## config.mk

```make
export PLATFORM = asap7
export DESIGN_NAME = divider
export DESIGN_NICKNAME = d
export VERILOG_FILES = /design/src/rtl/divider_pkg.sv /design/src/rtl/divider_datapath.sv /design/src/rtl/divider.sv
export SDC_FILE = /design/constraint.sdc
export NUM_CORES = 1
export LEC_CHECK = 0
export BUFFER_PORTS_ARGS = -buffer_cell BUFx2_ASAP7_75t_R
export CORE_UTILIZATION = 24
export CORNER = WC
export DETAILED_ROUTE_END_ITERATION = 12
export HOLD_SLACK_MARGIN = 10.0
export PLACE_DENSITY = 0.44
export SYNTH_ARGS = -nofsm -noshare
export SYNTH_HDL_FRONTEND = slang
export SYNTH_HIERARCHICAL = 1
export SYNTH_MINIMUM_KEEP_SIZE = 0
export SYNTH_SLANG_ARGS = --single-unit
export TNS_END_PERCENT = 100
```

## constraint.sdc

```tcl
# times in ps, capacitances in fF
create_clock -name clock -period 520 [get_ports clock]
set_input_delay 52 -clock clock [delete_from_list [all_inputs] [get_ports clock]]
set_output_delay 52 -clock clock [all_outputs]
set_load 5 [all_outputs]
```

## src/rtl/divider_pkg.sv

```systemverilog
// Shared types and sizing helpers for the sequential restoring divider.
package divider_pkg;

    typedef enum logic [1:0] {
        IDLE = 2'd0,
        RUN  = 2'd1,
        DONE = 2'd2
    } divider_state_t;

    // Iteration counter width: must be able to hold 0..n.
    function automatic int unsigned count_width(input int unsigned n);
        return $clog2(n + 1);
    endfunction

endpackage

```

## src/rtl/divider_datapath.sv

```systemverilog
// Restoring-divider datapath: partial remainder A, dividend/quotient Q, latched divisor M.
module divider_datapath #(
    parameter int unsigned N = 4
) (
    input  logic         clock,
    input  logic         reset,
    input  logic         do_init,
    input  logic         do_shift,
    input  logic [N-1:0] dividend,
    input  logic [N-1:0] divisor,
    output logic [N-1:0] quotient,
    output logic [N-1:0] remainder,
    output logic         div_by_zero
);

    logic [N-1:0] a_q;
    logic [N-1:0] q_q;
    logic [N-1:0] m_q;
    logic         dbz_q;

    logic [N:0]   p_c;
    logic [N:0]   diff_c;
    logic         fits_c;

    // Trial subtract in N+1 bits; the difference always fits in N bits when it is kept.
    always_comb begin
        p_c    = {a_q, q_q[N-1]};
        diff_c = p_c - {1'b0, m_q};
        fits_c = (p_c >= {1'b0, m_q});
    end

    always_ff @(posedge clock or posedge reset) begin
        if (reset) begin
            a_q   <= '0;
            q_q   <= '0;
            m_q   <= '0;
            dbz_q <= 1'b0;
        end else if (do_init) begin
            a_q   <= '0;
            q_q   <= dividend;
            m_q   <= divisor;
            dbz_q <= (divisor == '0);
        end else if (do_shift) begin
            if (fits_c) begin
                a_q <= diff_c[N-1:0];
                q_q <= {q_q[N-2:0], 1'b1};
            end else begin
                a_q <= p_c[N-1:0];
                q_q <= {q_q[N-2:0], 1'b0};
            end
        end
    end

    assign quotient    = q_q;
    assign remainder   = a_q;
    assign div_by_zero = dbz_q;

endmodule

```

## src/rtl/divider.sv

```systemverilog
// Sequential unsigned divider: start/busy/done control around a one-bit-per-clock datapath.
module divider
    import divider_pkg::*;
#(
    parameter int unsigned N = 4
) (
    input  logic         clock,
    input  logic         reset,
    input  logic         start,
    input  logic [N-1:0] dividend,
    input  logic [N-1:0] divisor,
    output logic         busy,
    output logic         done,
    output logic [N-1:0] quotient,
    output logic [N-1:0] remainder,
    output logic         div_by_zero
);

    localparam int unsigned   CW   = count_width(N);
    localparam logic [CW-1:0] LAST = CW'(N - 1);

    divider_state_t  state;
    logic [CW-1:0]   count;
    logic            do_init_c;
    logic            do_shift_c;

    assign do_init_c  = (state == IDLE) && start;
    assign do_shift_c = (state == RUN);

    // Control FSM; busy and done are registered alongside the state.
    always_ff @(posedge clock or posedge reset) begin
        if (reset) begin
            state <= IDLE;
            count <= '0;
            busy  <= 1'b0;
            done  <= 1'b0;
        end else begin
            case (state)
                IDLE: begin
                    if (start) begin
                        state <= RUN;
                        count <= '0;
                        busy  <= 1'b1;
                    end
                end
                RUN: begin
                    count <= count + CW'(1);
                    if (count == LAST) begin
                        state <= DONE;
                        busy  <= 1'b0;
                        done  <= 1'b1;
                    end
                end
                DONE: begin
                    state <= IDLE;
                    done  <= 1'b0;
                end
                default: begin
                    state <= IDLE;
                    busy  <= 1'b0;
                    done  <= 1'b0;
                end
            endcase
        end
    end

    divider_datapath #(
        .N(N)
    ) u_datapath (
        .clock      (clock),
        .reset      (reset),
        .do_init    (do_init_c),
        .do_shift   (do_shift_c),
        .dividend   (dividend),
        .divisor    (divisor),
        .quotient   (quotient),
        .remainder  (remainder),
        .div_by_zero(div_by_zero)
    );

endmodule

```

## asap7_excerpts/config.mk

```make
# Excerpt of asap7/config.mk
# A value set with ?= is a default, which the design's own settings replace.
export DONT_USE_CELLS          = *x1p*_ASAP7* *xp*_ASAP7*
export DONT_USE_CELLS          += SDF* ICG*
export MIN_ROUTING_LAYER       ?= M2
export MIN_CLK_ROUTING_LAYER   ?= M4
export MAX_ROUTING_LAYER       ?= M7
```

## asap7_excerpts/tech.lef

```lef
# Excerpt of asap7/lef/asap7_tech_1x_201209.lef
LAYER M1
  TYPE ROUTING ;
  DIRECTION VERTICAL ;
  PITCH 0.036 ;
  WIDTH 0.018 ;
END M1
LAYER M2
  TYPE ROUTING ;
  DIRECTION HORIZONTAL ;
  WIDTH 0.018 ;
  PITCH 0.045 0.036 ;
END M2
LAYER M3
  TYPE ROUTING ;
  DIRECTION VERTICAL ;
  PITCH 0.036 ;
  WIDTH 0.018 ;
END M3
LAYER M4
  TYPE ROUTING ;
  DIRECTION HORIZONTAL ;
  PITCH 0.048 ;
  WIDTH 0.024 ;
END M4
LAYER M5
  TYPE ROUTING ;
  DIRECTION VERTICAL ;
  PITCH 0.048 ;
  WIDTH 0.024 ;
END M5
LAYER M6
  TYPE ROUTING ;
  DIRECTION HORIZONTAL ;
  PITCH 0.064 ;
  WIDTH 0.032 ;
END M6
LAYER M7
  TYPE ROUTING ;
  DIRECTION VERTICAL ;
  PITCH 0.064 ;
  WIDTH 0.032 ;
  TYPE ROUTING ;
  DIRECTION VERTICAL ;
END M7
# Excerpt of asap7/lef/asap7sc7p5t_28_R_1x_220121a.lef
SITE asap7sc7p5t
  CLASS CORE ;
  SIZE 0.054 BY 0.270 ;
END asap7sc7p5t
```

## asap7_excerpts/setRC.tcl

```tcl
# Excerpt of asap7/setRC.tcl
# kohm/um and fF/um, for estimates until the routed wires are extracted.
set_layer_rc -layer M2 -resistance 4.62311E-02 -capacitance 1.84542E-01
set_layer_rc -layer M3 -resistance 3.63251E-02 -capacitance 1.53955E-01
set_layer_rc -layer M4 -resistance 2.03083E-02 -capacitance 1.89434E-01
set_layer_rc -layer M5 -resistance 1.93005E-02 -capacitance 1.71593E-01
set_layer_rc -layer M6 -resistance 1.18619E-02 -capacitance 1.76146E-01
set_layer_rc -layer M7 -resistance 1.25311E-02 -capacitance 1.47030E-01
set_wire_rc -signal -resistance 3.23151E-02 -capacitance 1.73323E-01
set_wire_rc -clock -resistance 5.13971E-02 -capacitance 1.44549E-01
```

## asap7_excerpts/cells.lib

```liberty
/* An excerpt, not the whole library; the values are those that the flow read. Cells: for some kinds
   of gate, the type with the most total area after synthesis of run 1. It also covers part of the
   worst setup path after layout of run 1. Delay tables are given for some arcs of that path. Of an
   arc's conditions, only those that set its delay on the path are kept. Further tables are
   examples, with their first few index points only. Units and nominal conditions, the same in each
   file, are given once. Other cells, attributes and tables are omitted. */
/* asap7/lib/NLDM/asap7sc7p5t_INVBUF_RVT_SS_nldm_220122.lib.gz */
library (asap7sc7p5t_INVBUF_RVT_SS_nldm_211120) {
  delay_model : table_lookup;
  capacitive_load_unit (1,ff);
  leakage_power_unit : "1pW";
  time_unit : "1ps";
  voltage_unit : "1V";
  nom_temperature : 100;
  nom_voltage : 0.63;
  operating_conditions (PVT_0P63V_100C) {
    process : 1;
    temperature : 100;
    voltage : 0.63;
  }
  cell (INVx1_ASAP7_75t_R) {
    area : 0.04374;
    leakage_power () {
      value : 707.158;
    }
    pin (Y) {
      direction : output;
      function : "!A";
      max_capacitance : 46.08;
    }
    pin (A) {
      direction : input;
      capacitance : 0.578766;
    }
  }
}
/* asap7/lib/NLDM/asap7sc7p5t_OA_RVT_SS_nldm_211120.lib.gz */
library (asap7sc7p5t_OA_RVT_SS_nldm_211120) {
  lu_table_template (delay_template_7x7_x1) {
    variable_1 : input_net_transition;
    variable_2 : total_output_net_capacitance;
  }
  cell (OA211x2_ASAP7_75t_R) {
    area : 0.11664;
    leakage_power () {
      value : 2244.72;
    }
    pin (Y) {
      direction : output;
      function : "(A1 * B * C) + (A2 * B * C)";
      max_capacitance : 92.16;
    }
    pin (A1) {
      direction : input;
      capacitance : 0.452518;
    }
    pin (A2) {
      direction : input;
      capacitance : 0.481403;
    }
    pin (B) {
      direction : input;
      capacitance : 0.364942;
    }
    pin (C) {
      direction : input;
      capacitance : 0.375156;
    }
  }
  cell (OAI21x1_ASAP7_75t_R) {
    area : 0.11664;
    pin (Y) {
      direction : output;
      function : "(!A1 * !A2) + (!B)";
      max_capacitance : 46.08;
      timing () {
        related_pin : "B";
        timing_sense : negative_unate;
        timing_type : combinational;
        when : "(!A1 * A2)";
        cell_rise (delay_template_7x7_x1) {
          index_1 ("5, 10, 20, 40, 80, 160, 320");
          index_2 ("0.72, 1.44, 2.88, 5.76, 11.52, 23.04, 46.08");
          values ( \
            "8.19309, 10.6471, 15.4318, 24.8415, 43.4322, 80.3532, 154.138", \
            "10.0021, 12.4443, 17.2734, 26.6699, 45.2691, 82.1106, 155.905", \
            "13.127, 16.0985, 20.9088, 30.3401, 48.9148, 85.7386, 159.617", \
            "17.3281, 21.4782, 27.9025, 37.7898, 56.5249, 93.3597, 166.807", \
            "22.5273, 28.4069, 37.5461, 51.2348, 71.7405, 108.416, 181.954", \
            "29.4795, 37.3772, 49.853, 68.9782, 97.3954, 139.059, 212.137", \
            "37.8437, 48.1842, 65.2948, 91.8773, 131.752, 189.849, 273.82" \
          );
        }
      }
    }
    pin (A1) {
      direction : input;
      capacitance : 1.02824;
    }
    pin (A2) {
      direction : input;
      capacitance : 0.874367;
    }
    pin (B) {
      direction : input;
      capacitance : 1.16756;
    }
  }
}
/* asap7/lib/NLDM/asap7sc7p5t_SEQ_RVT_SS_nldm_220123.lib */
library (asap7sc7p5t_SEQ_RVT_SS_nldm_220123) {
  lu_table_template (delay_template_7x7) {
    variable_1 : input_net_transition;
    variable_2 : total_output_net_capacitance;
  }
  power_lut_template (passive_power_template_7x1) {
    variable_1 : input_transition_time;
  }
  cell (DFFASRHQNx1_ASAP7_75t_R) {
    area : 0.37908;
    leakage_power () {
      value : 4004.39;
    }
    pin (QN) {
      direction : output;
      function : "IQN";
      max_capacitance : 46.08;
      timing () {
        related_pin : "CLK";
        timing_sense : non_unate;
        timing_type : rising_edge;
        cell_rise (delay_template_7x7) {
          index_1 ("5, 10, 20, 40, 80, 160, 320");
          index_2 ("0.72, 1.44, 2.88, 5.76, 11.52, 23.04, 46.08");
          values ( \
            "75.4111, 83.5419, 97.0244, 119.339, 158.132, 232.379, 380.235", \
            "77.2531, 85.3986, 98.8772, 121.191, 159.987, 234.236, 382.081", \
            "80.9714, 89.1247, 102.605, 124.919, 163.711, 237.961, 385.814", \
            "87.9139, 96.0466, 109.524, 131.846, 170.7, 245.036, 392.446", \
            "98.813, 106.946, 120.426, 142.748, 181.592, 255.913, 403.476", \
            "114.235, 122.371, 135.837, 158.144, 196.988, 271.286, 418.959", \
            "135.732, 143.872, 157.338, 179.663, 218.5, 292.651, 440.443" \
          );
        }
      }
    }
    pin (CLK) {
      direction : input;
      capacitance : 0.433982;
      internal_power () {
        when : "(!D * !RESETN * !SETN * !QN)";
        rise_power (passive_power_template_7x1) {
          index_1 ("5, 10, 20");
          values ( \
            "0.212268, 0.210696, 0.208206" \
          );
        }
      }
    }
    pin (D) {
      direction : input;
      capacitance : 0.527811;
    }
    pin (RESETN) {
      direction : input;
      capacitance : 0.704025;
    }
    pin (SETN) {
      direction : input;
      capacitance : 1.02641;
    }
    ff (IQN,IQNN) {
      clear : "!SETN";
      clocked_on : "CLK";
      next_state : "!D";
      preset : "!RESETN";
    }
  }
}
/* asap7/lib/NLDM/asap7sc7p5t_SIMPLE_RVT_SS_nldm_211120.lib.gz */
library (asap7sc7p5t_SIMPLE_RVT_SS_nldm_211120) {
  lu_table_template (delay_template_7x7_x1) {
    variable_1 : input_net_transition;
    variable_2 : total_output_net_capacitance;
  }
  cell (NAND2x1_ASAP7_75t_R) {
    area : 0.08748;
    leakage_power () {
      value : 1019.9;
    }
    pin (Y) {
      direction : output;
      function : "(!A) + (!B)";
      max_capacitance : 46.08;
    }
    pin (A) {
      direction : input;
      capacitance : 0.924899;
    }
    pin (B) {
      direction : input;
      capacitance : 0.924444;
    }
  }
  cell (OR3x1_ASAP7_75t_R) {
    area : 0.08748;
    leakage_power () {
      value : 1201.74;
    }
    pin (Y) {
      direction : output;
      function : "(A) + (B) + (C)";
      max_capacitance : 46.08;
    }
    pin (A) {
      direction : input;
      capacitance : 0.549179;
    }
    pin (B) {
      direction : input;
      capacitance : 0.510903;
    }
    pin (C) {
      direction : input;
      capacitance : 0.511424;
    }
  }
  cell (OR4x1_ASAP7_75t_R) {
    area : 0.10206;
    pin (Y) {
      direction : output;
      function : "(A) + (B) + (C) + (D)";
      max_capacitance : 46.08;
      timing () {
        related_pin : "D";
        timing_sense : positive_unate;
        timing_type : combinational;
        cell_fall (delay_template_7x7_x1) {
          index_1 ("5, 10, 20, 40, 80, 160, 320");
          index_2 ("0.72, 1.44, 2.88, 5.76, 11.52, 23.04, 46.08");
          values ( \
            "56.8821, 63.1783, 73.3117, 90.016, 119.582, 175.923, 287.422", \
            "57.9101, 64.2198, 74.318, 91.0416, 120.609, 176.954, 288.462", \
            "59.705, 66.0229, 76.118, 92.8381, 122.403, 178.752, 290.258", \
            "62.8918, 69.2171, 79.3043, 96.0238, 125.631, 181.93, 293.455", \
            "68.3739, 74.7798, 84.9038, 101.72, 131.353, 187.615, 299.114", \
            "75.2236, 81.9544, 92.5313, 109.861, 140.027, 196.596, 308.073", \
            "85.4376, 92.6479, 103.887, 121.816, 152.666, 209.758, 321.758" \
          );
        }
      }
    }
    pin (A) {
      direction : input;
      capacitance : 0.553988;
    }
    pin (B) {
      direction : input;
      capacitance : 0.50988;
    }
    pin (C) {
      direction : input;
      capacitance : 0.505853;
    }
    pin (D) {
      direction : input;
      capacitance : 0.524946;
    }
  }
}
```

Cells and area after synthesis of run 1, for the excerpt's cell types
{ "synth_cell_usage": {"columns": ["lib_cell", "n", "area_um2"], "rows": [
  ["DFFASRHQNx1", 20, 7.582],
  ["NAND2x1", 11, 0.962],
  ["OA211x2", 8, 0.933],
  ["INVx1", 19, 0.831],
  ["OR3x1", 7, 0.612],
  ["OR4x1", 3, 0.306],
  ["OAI21x1", 2, 0.233],
  ["types not in the excerpt (27)", 62, 6.780],
  ["total", 132, 18.240]
]} }

Slew, load and delay along the final worst setup path of run 1
With extracted wires. A load is pins plus wire; the timer also models wire resistance, so a delay can differ from the table's value at that load.
{ "layout_path_start": {"path_type": "flip-flop to flip-flop", "launch_clk_at_ps": 71.3} }
{ "layout_path_arcs": {"columns": ["lib_cell", "pins", "edges", "wire_delay_in_ps", "input_slew_ps", "load_cap_fF", "cell_delay_ps"], "rows": [
  ["DFFASRHQNx1", "CLK->QN", "rise->rise", 0.0, 59.7, 4.17, 124.7],
  ["AND3x1", "A->Y", "rise->rise", 0.4, 82.0, 2.82, 67.5],
  ["INVx1", "A->Y", "rise->fall", 0.1, 50.6, 8.37, 62.0],
  ["OR2x2", "B->Y", "fall->fall", 1.3, 94.8, 1.28, 56.7],
  ["OR4x1", "D->Y", "fall->fall", 0.1, 19.4, 0.59, 58.4],
  ["BUFx2", "A->Y", "fall->fall", 0.0, 20.5, 1.25, 32.5],
  ["OAI21x1", "B->Y", "fall->rise", 0.1, 13.8, 0.75, 11.3]
]} }
{ "layout_capture": {"t_arrival_ps": 486.6, "t_required_ps": 560.1, "path_slack_ps": 73.6} }

==> run summary, run 1 <==
At the later pin of the worst-skew pair, clock insertion delay measures 71 ps. For this run, the number of Yosys warnings is 33. Type of destination of the critical path: a flip-flop. The number of global-route vias before repair is 1,313, and the count of instances resized after the clock tree is built is 0.

For this design, the sink count on the clock tree is 20. Remaining antenna violation count: 0. The all-layer global routing usage was 4.01%.

The library cell with the highest instance count after synthesis is DFFASRHQNx1. STA classifies the critical path startpoint as a flip-flop. Ranked by total cell area, the synthesized netlist is headed by DFFASRHQNx1, NAND2x1, OA211x2, OA21x2, INVx1.

The congestion estimate from routability-driven global placement came to 0.490. Total of flip-flops plus latches after synthesis: 20. Dividing total power by cell area gives a power density of 11,300 nW/um^2. The total detailed-routing wirelength was 352 microns; the post-route setup TNS was 0 ps. The tools report the static leakage as 195 nW. Reg-to-reg startpoint: state[1]$_DFFE_PP0P_. 0 antenna diodes ended up in the layout.

Entering global routing, the biggest net connects 21 pins. Relative to the synthesized area, the layout overhead comes to 25.2%. The die area came out at 115 sq um.

The worst path uses 85.8% of the clock period. The initial cell density of the core was 25.2%. The tree is rooted in a BUFx2. For the final count of pins violating max slew, the log shows 0.

For this run, the top clock speed supported by timing is 2240 MHz. Setup violations remaining at the end of the flow were counted as 0. The wire length per cell after detailed routing was 1.45 microns; the highest fanout seen on the critical path was 12. In this run the cell area measured after placement is 21.9 sq um. For the sum of net half-perimeters after detailed placement, the log shows 264 microns. TritonCTS built the clock tree. The clock skew after layout came out at 7.63 ps. In this run the critical register-to-register path is captured at u_datapath/div_by_zero$_DFFE_PP0P_.

The first global-routing pass estimated 587 microns of wire. The number of nets in the final layout is 193, and the number of H-tree levels is 1. Of the synthesized area, sequential elements account for 41.6%. At the worst endpoint, the required time is 560 ps.

For the pin with the worst max-slew slack, the measured transition is 183 ps. In the synthesized netlist the dominant register cell turns out to be DFFASRHQNx1. The critical path class is reg2reg. After detailed routing, the number of vias per cell comes to 5.47. Setup repair after global routing left no endpoint under its margin. The tools report the final hold slack as 14.5 ps. The async set or reset register ratio after synthesis is 100%.

The clock input transition at the sequential cells of the worst setup and hold paths works out to 60 ps. The run gives 0 as the count of final hold-check violations. The startpoint identified for the worst hold timing path is start.

The placed cell count came out at 229. The synthesized netlist contains 34 unique library cells. The tools report the signal arrival time at the worst endpoint as 487 ps. The finished cells cover 22.8 sq um.

During placement, the flow inserted port buffers numbering 21. In the final layout, the share of cells above drive strength 1 is 40.0%. The worst hold path passes through 3 cells.

The worst register-to-register path has a depth of 6. Across the VDD grid, the largest voltage drop is 1.80 mV. Summing every instance area after synthesis gives 18.2 sq um.

For the floorplan row count, the log shows 31. The count of max-cap constraint violations is 0. In the routed design, unresolved DRC markers number 0. Counting every instance in the synthesized netlist gives 132. Detailed routing inserted a total of 1,323 vias.

The biggest area contributor in the post-synthesis netlist is DFFASRHQNx1. Counting along the longest clock path gives a buffer depth of 2. Sorting the synthesized cells by how often they occur yields DFFASRHQNx1, INVx1, NAND2x1, OA21x2, OA211x2. Chip width: 10.7 microns. For this block, the initial DRC count from the detailed router was 9. The shortest period the worst path allows was 446 ps. The min-delay analysis places its worst path in the category in2reg. The first TritonRoute pass finished after 2 iterations. The height of the die is 10.7 microns, and the final non-filler cell total is 242. The worst pin sits at a relative slew slack of 42.9%. The total congestion overflow came out at 0. The end of the worst hold path is count[2]$_DFFE_PP0P_. For flop-to-flop paths, the worst setup slack is 74 ps. The run finished with clean final reports. The synthesized design devotes to its leading area cell type 41.6% of total area. Number of buffers created by CTS: 3.

The fill cell instance count of the final layout came out at 367. In this run the standard cell core region covers 72.3 sq um. The average instance in the mapped netlist occupies 0.138 sq um. In this run the count of I/O pins placed on the die edge is 22.
-- worst max-delay path, stage by stage, from the launching register on --
cell and delay (ps):
DFFASRHQNx1 125, AND3x1 68, INVx1 62, OR2x2 57, OR4x1 58, BUFx2 32
OAI21x1 11
-- worst max path at each step --
stage                               from  slack, ps                                  end  depth (start not counted)
CTS                 state[1]$_DFFE_PP0P_         70   u_datapath/div_by_zero$_DFFE_PP0P_                          6
finish              state[1]$_DFFE_PP0P_         74   u_datapath/div_by_zero$_DFFE_PP0P_                          6
global route        state[1]$_DFFE_PP0P_         57   u_datapath/div_by_zero$_DFFE_PP0P_                          6
detailed placement  state[0]$_DFFE_PP0P_        100  u_datapath/remainder[3]$_DFFE_PP0P_                          7
floorplan           state[0]$_DFFE_PP0P_        108  u_datapath/remainder[3]$_DFFE_PP0P_                          8
global placement    state[0]$_DFFE_PP0P_        105  u_datapath/remainder[3]$_DFFE_PP0P_                          7
-- kinds of logic after synthesis --
family                   after synthesis  share of synthesized area, %
adder cells (fa/ha/maj)                1                          1.12
AO/OA/AOI/OAI                         35                          23.0
other                                  2                         0.480
flip-flops                            20                          41.6
AND/OR/NAND/NOR                       43                          22.7
buffers and inverters                 29                          9.27
XOR/XNOR                               2                          1.84
-- layout by cell type (no fill, tap or decap), drive strengths merged, types with 2 or more instances in the layout --
master     count
NOR2           5
INV           24
TIEHI         20
AO211          2
AO22           3
OR3            7
OR4            5
DFFASRHQN     20
OA21           9
AND3           5
AO21           7
OA211          8
OAI21          2
AND4           5
OR2            2
AND2           3
BUF           35
NAND2         11
-- what timing repair did --
item | 4_1_cts | 5_1_grt
setup endpoints to repair | 0 | 0
hold endpoints to repair | 15 | 0
setup buffers | 0 | 0
hold buffers | 9 | 0
-- sequential cells by signal, summed over array words and instances, names as in the netlist --
| signal | flops |
|---|---|
| done | 1 |
| count | 3 |
| state | 2 |
| u_datapath/remainder | 4 |
| u_datapath/quotient | 4 |
| u_datapath/div_by_zero | 1 |
| busy | 1 |
| u_datapath/m_q | 4 |
-- routing by layer --
metal | wire (microns) | vias up | GRT usage [%]
M6 | 0 | 0 | 0
M4 | 16 | 15 | 0.902
M3 | 174 | 44 | 8.15
M2 | 146 | 742 | 8.66
M5 | 14 | 0 | 1.76
M1 | - | 522 | -
M7 | 0 | - | 0
-- metrics by stage --
step	setup slack (ps)	power, mW	util [%]
finish	73.6	0.259	31.6
global route	56.7	0.270	31.6
CTS	69.5	0.261	31.6
detailed placement	100	0.242	30.3
global placement	105	0.243	30.3
floorplan	108	0.225	-
-- layout make-up --
type                       count  area (sq um)  share of cell area, %
clock inverter                 1        0.0729                  0.319
tap                           62          1.81                   7.92
inverter                      23          1.06                   4.66
multi-input combinational     81          8.88                   38.9
timing repair buffer          32          2.33                   10.2
sequential                    20          7.58                   33.2
tie                           20         0.875                   3.83
clock buffer                   3         0.219                  0.958
-- report_power, final --
group	internal [mW]	switching, mW
combinational	0.0784	0.0830
sequential	0.0599	0.0199
clock	0.00535	0.0118
(Power assumes the default switching activity.)
==> inputs of run 2 (changes only) <==
Settings changed: CORE_ASPECT_RATIO from default to 0.8, CTS_BUF_LIST from default to BUFx16f_ASAP7_75t_R.
==> run summary, run 2 (synthesis gave the netlist of run 1 again) <==
The library cells used most frequently in the layout, excluding fill and tap cells, are BUFx2, DFFASRHQNx1, TIEHIx1. The run gives 2.06 mV (+14%) as the peak supply drop. The worst setup path is captured at a flip-flop.

The number of ports placed on the die boundary came out at 22 (unchanged). The initial cell density of the core was 24.8% (-0.40 points). The signal on the critical path passes through AND3x1, INVx1, OR2x2, OR4x1, OAI21x1. The count of buffering cells on the critical path with inverters included came out at 1 (-1).

The tools report the DRC violation total after the first TritonRoute iteration as 41 (+32). The placer's final routability congestion estimate was 0.536 (+9.6%). The post-route setup TNS came out at 0 ps (unchanged).

The tools report the signal arrival time at the worst endpoint as 457 ps (-30 ps). The vias per cell was 5.72 (+4.6%). The logs give 30.9% (-0.70 points) for the share of the core filled with cells in the final layout and 8.88 sq um (unchanged) for the area occupied by multi-input gates. In this design, the largest share of critical-path delay is due to simple AND/OR/NAND/NOR gates.

The relative max-transition margin came out at 42.2% (-0.62 points). For the number of H-tree levels, the log shows 1 (unchanged). The placed cell count was 223 (-2.6%); the count of max-cap constraint violations was 0 (unchanged). Core box area: 73.5 sq um (+1.6%). The worst setup path is launched from a flip-flop. The number of nets in the final layout came out at 184 (-4.7%). The min-delay analysis places its worst path in the category in2async. The total detailed-routing wirelength was 356 microns (+1.1%). The tools report the final hold slack as 27.2 ps (+12.7 ps). The maximum operating frequency is 2280 MHz (+1.7%).

The fill cell instance count of the final layout was 369 (+0.54%). The setup path with the least slack is of type reg2reg. For the final count of pins violating max slew, the log shows 0 (unchanged). The static leakage was 204 nW (+4.6%); the count of hold buffers inserted by post-cts repair was 0 (-9). For the worst-case setup slack after placement, the log shows 73.0 ps (-27.0 ps). The logs give 3 (unchanged) for the number of buffers created by CTS and 50 ps (-21 ps) for the clock latency on the worst-skew pair. The power density over cell area was 12,600 nW/um^2 (+11%); the DRC violations left was 0 (unchanged). The first-pass GRT wire length is 581 microns (-1.0%).

The die area is 115 sq um (+0.19%). Leaving out fill and tap cells, the most frequent cell in the layout is BUFx2. Vias after detailed routing: 1,292 (-2.3%). The number of search-and-repair iterations in the first detailed-routing pass came out at 3 (+1). The least setup slack across all paths after layout was 81.0 ps (+7.40 ps).

The number of buffers inserted by port buffering works out to 21 (unchanged). Setup repair after global routing left no endpoint under its margin. For the post-CTS setup repair buffer count, the log shows 0 (unchanged).

The largest individual stage delay along the critical path comes from the cell DFFASRHQNx1. Maximum number of buffers from clock root to sink: 2 (unchanged). The logs give 2.28 ps (-5.36 ps) for the clock skew after layout and 3.96% (-0.052 points) for the all-layer global routing usage. The remaining antenna violation count is 0 (unchanged), and the area added between synthesis and finish is 24.4%. The run gives 226 (-6.6%) as the final non-filler cell total.

The tree is rooted in a BUFx16f. The required time of the critical path was 538 ps (-23 ps). The chip width is 11.7 microns (+9.6%), and the shortest period the worst path allows is 439 ps (-7.40 ps). The final critical-path share of the clock period is 84.4% (-1.4 points), and the wire length per cell after detailed routing is 1.58 microns (+8.3%).

The height of the die works out to 9.80 microns (-8.6%). The number of global-route vias before repair is 1,195 (-9.0%). Area used by sequential logic in the layout: 7.58 sq um (unchanged). The logs give 21 (unchanged) for the pin count of the biggest net entering global routing and 28 (-9.7%) for the floorplan row count.

The tools report the CTS sink count as 20 (unchanged). TritonCTS built the clock tree. The count of instances resized after the clock tree is built is 0 (unchanged).

The clock input transition at the sequential cells of the worst setup and hold paths was 15 ps (-45 ps). The run finished with clean final reports. The sum of net half-perimeters after detailed placement is 277 microns (+5.0%), and the count of final hold-check violations is 0 (unchanged). The tools report the total congestion overflow as 0 (unchanged).

The delay of the slowest critical-path stage was 109 ps (-16 ps). The run gives 0 (unchanged) as the number of setup violations in the final report. The share of cells above drive strength 1 came out at 36.5% (-3.5 points). The run gives 0 (unchanged) as the antenna diode count. The slew at the pin with the worst max-slew slack is 185 ps (+1.97 ps).

The highest fanout seen on the critical path is 12 (unchanged).
## run 2: cell count changes in the layout (fill, tap and decap cells not counted)
cell,change
BUFx16f,+3
INVx3,-1
BUFx3,+1
BUFx2,-13
## run 2: metal layers
metal | global-route usage [%] | wire, microns | vias to the layer above
M7 | 0 | 0 | -
M6 | 0 | 0 | 0
M5 | 1.79 | 14 | 0
M4 | 1.09 | 18 | 17
M3 | 6.57 | 155 | 53
M2 | 10.1 | 167 | 720
M1 | - | - | 502
## run 2: final timing paths
kind | cells past startpoint | slack [ps] | startpoint | end
min in group clock | 2 | 34 | dividend[3] | u_datapath/quotient[3]$_DFFE_PP0P_
max in group asynchronous | 2 | 430 | reset | u_datapath/remainder[2]$_DFFE_PP0P_
setup / recovery | 5 | 81 | state[1]$_DFFE_PP0P_ | u_datapath/div_by_zero$_DFFE_PP0P_
setup reg to reg | 5 | 81 | state[1]$_DFFE_PP0P_ | u_datapath/div_by_zero$_DFFE_PP0P_
hold / removal | 2 | 27 | reset | state[1]$_DFFE_PP0P_
hold reg to reg | 1 | 86 | u_datapath/div_by_zero$_DFFE_PP0P_ | u_datapath/div_by_zero$_DFFE_PP0P_
## run 2: worst reg2reg max path: stages (launching register included)
cell	delay [ps]
DFFASRHQNx1	109
AND3x1	85
INVx1	77
OR2x2	58
OR4x1	64
OAI21x1	14
## run 2: power breakdown
group | leakage, nW | switching [mW] | internal (mW)
Combinational | 134 | 0.0833 | 0.0780
Clock | 21.2 | 0.0133 | 0.0312
Sequential | 48.2 | 0.0199 | 0.0606
## run 2: area by class of cell
type,instances,area share (%)
multi-input combinational,81,39.1
sequential,20,33.4
timing repair buffer,23,7.46
tap,56,7.20
inverter,23,4.69
clock buffer,3,4.24
tie,20,3.86
## run 2: per-stage QoR
step | total power [mW] | instance area, sq um
floorplan | 0.225 | 19.0
global placement | 0.243 | 21.7
detailed placement | 0.243 | 21.7
CTS | 0.288 | 22.7
global route | 0.298 | 22.7
finish | 0.286 | 22.7
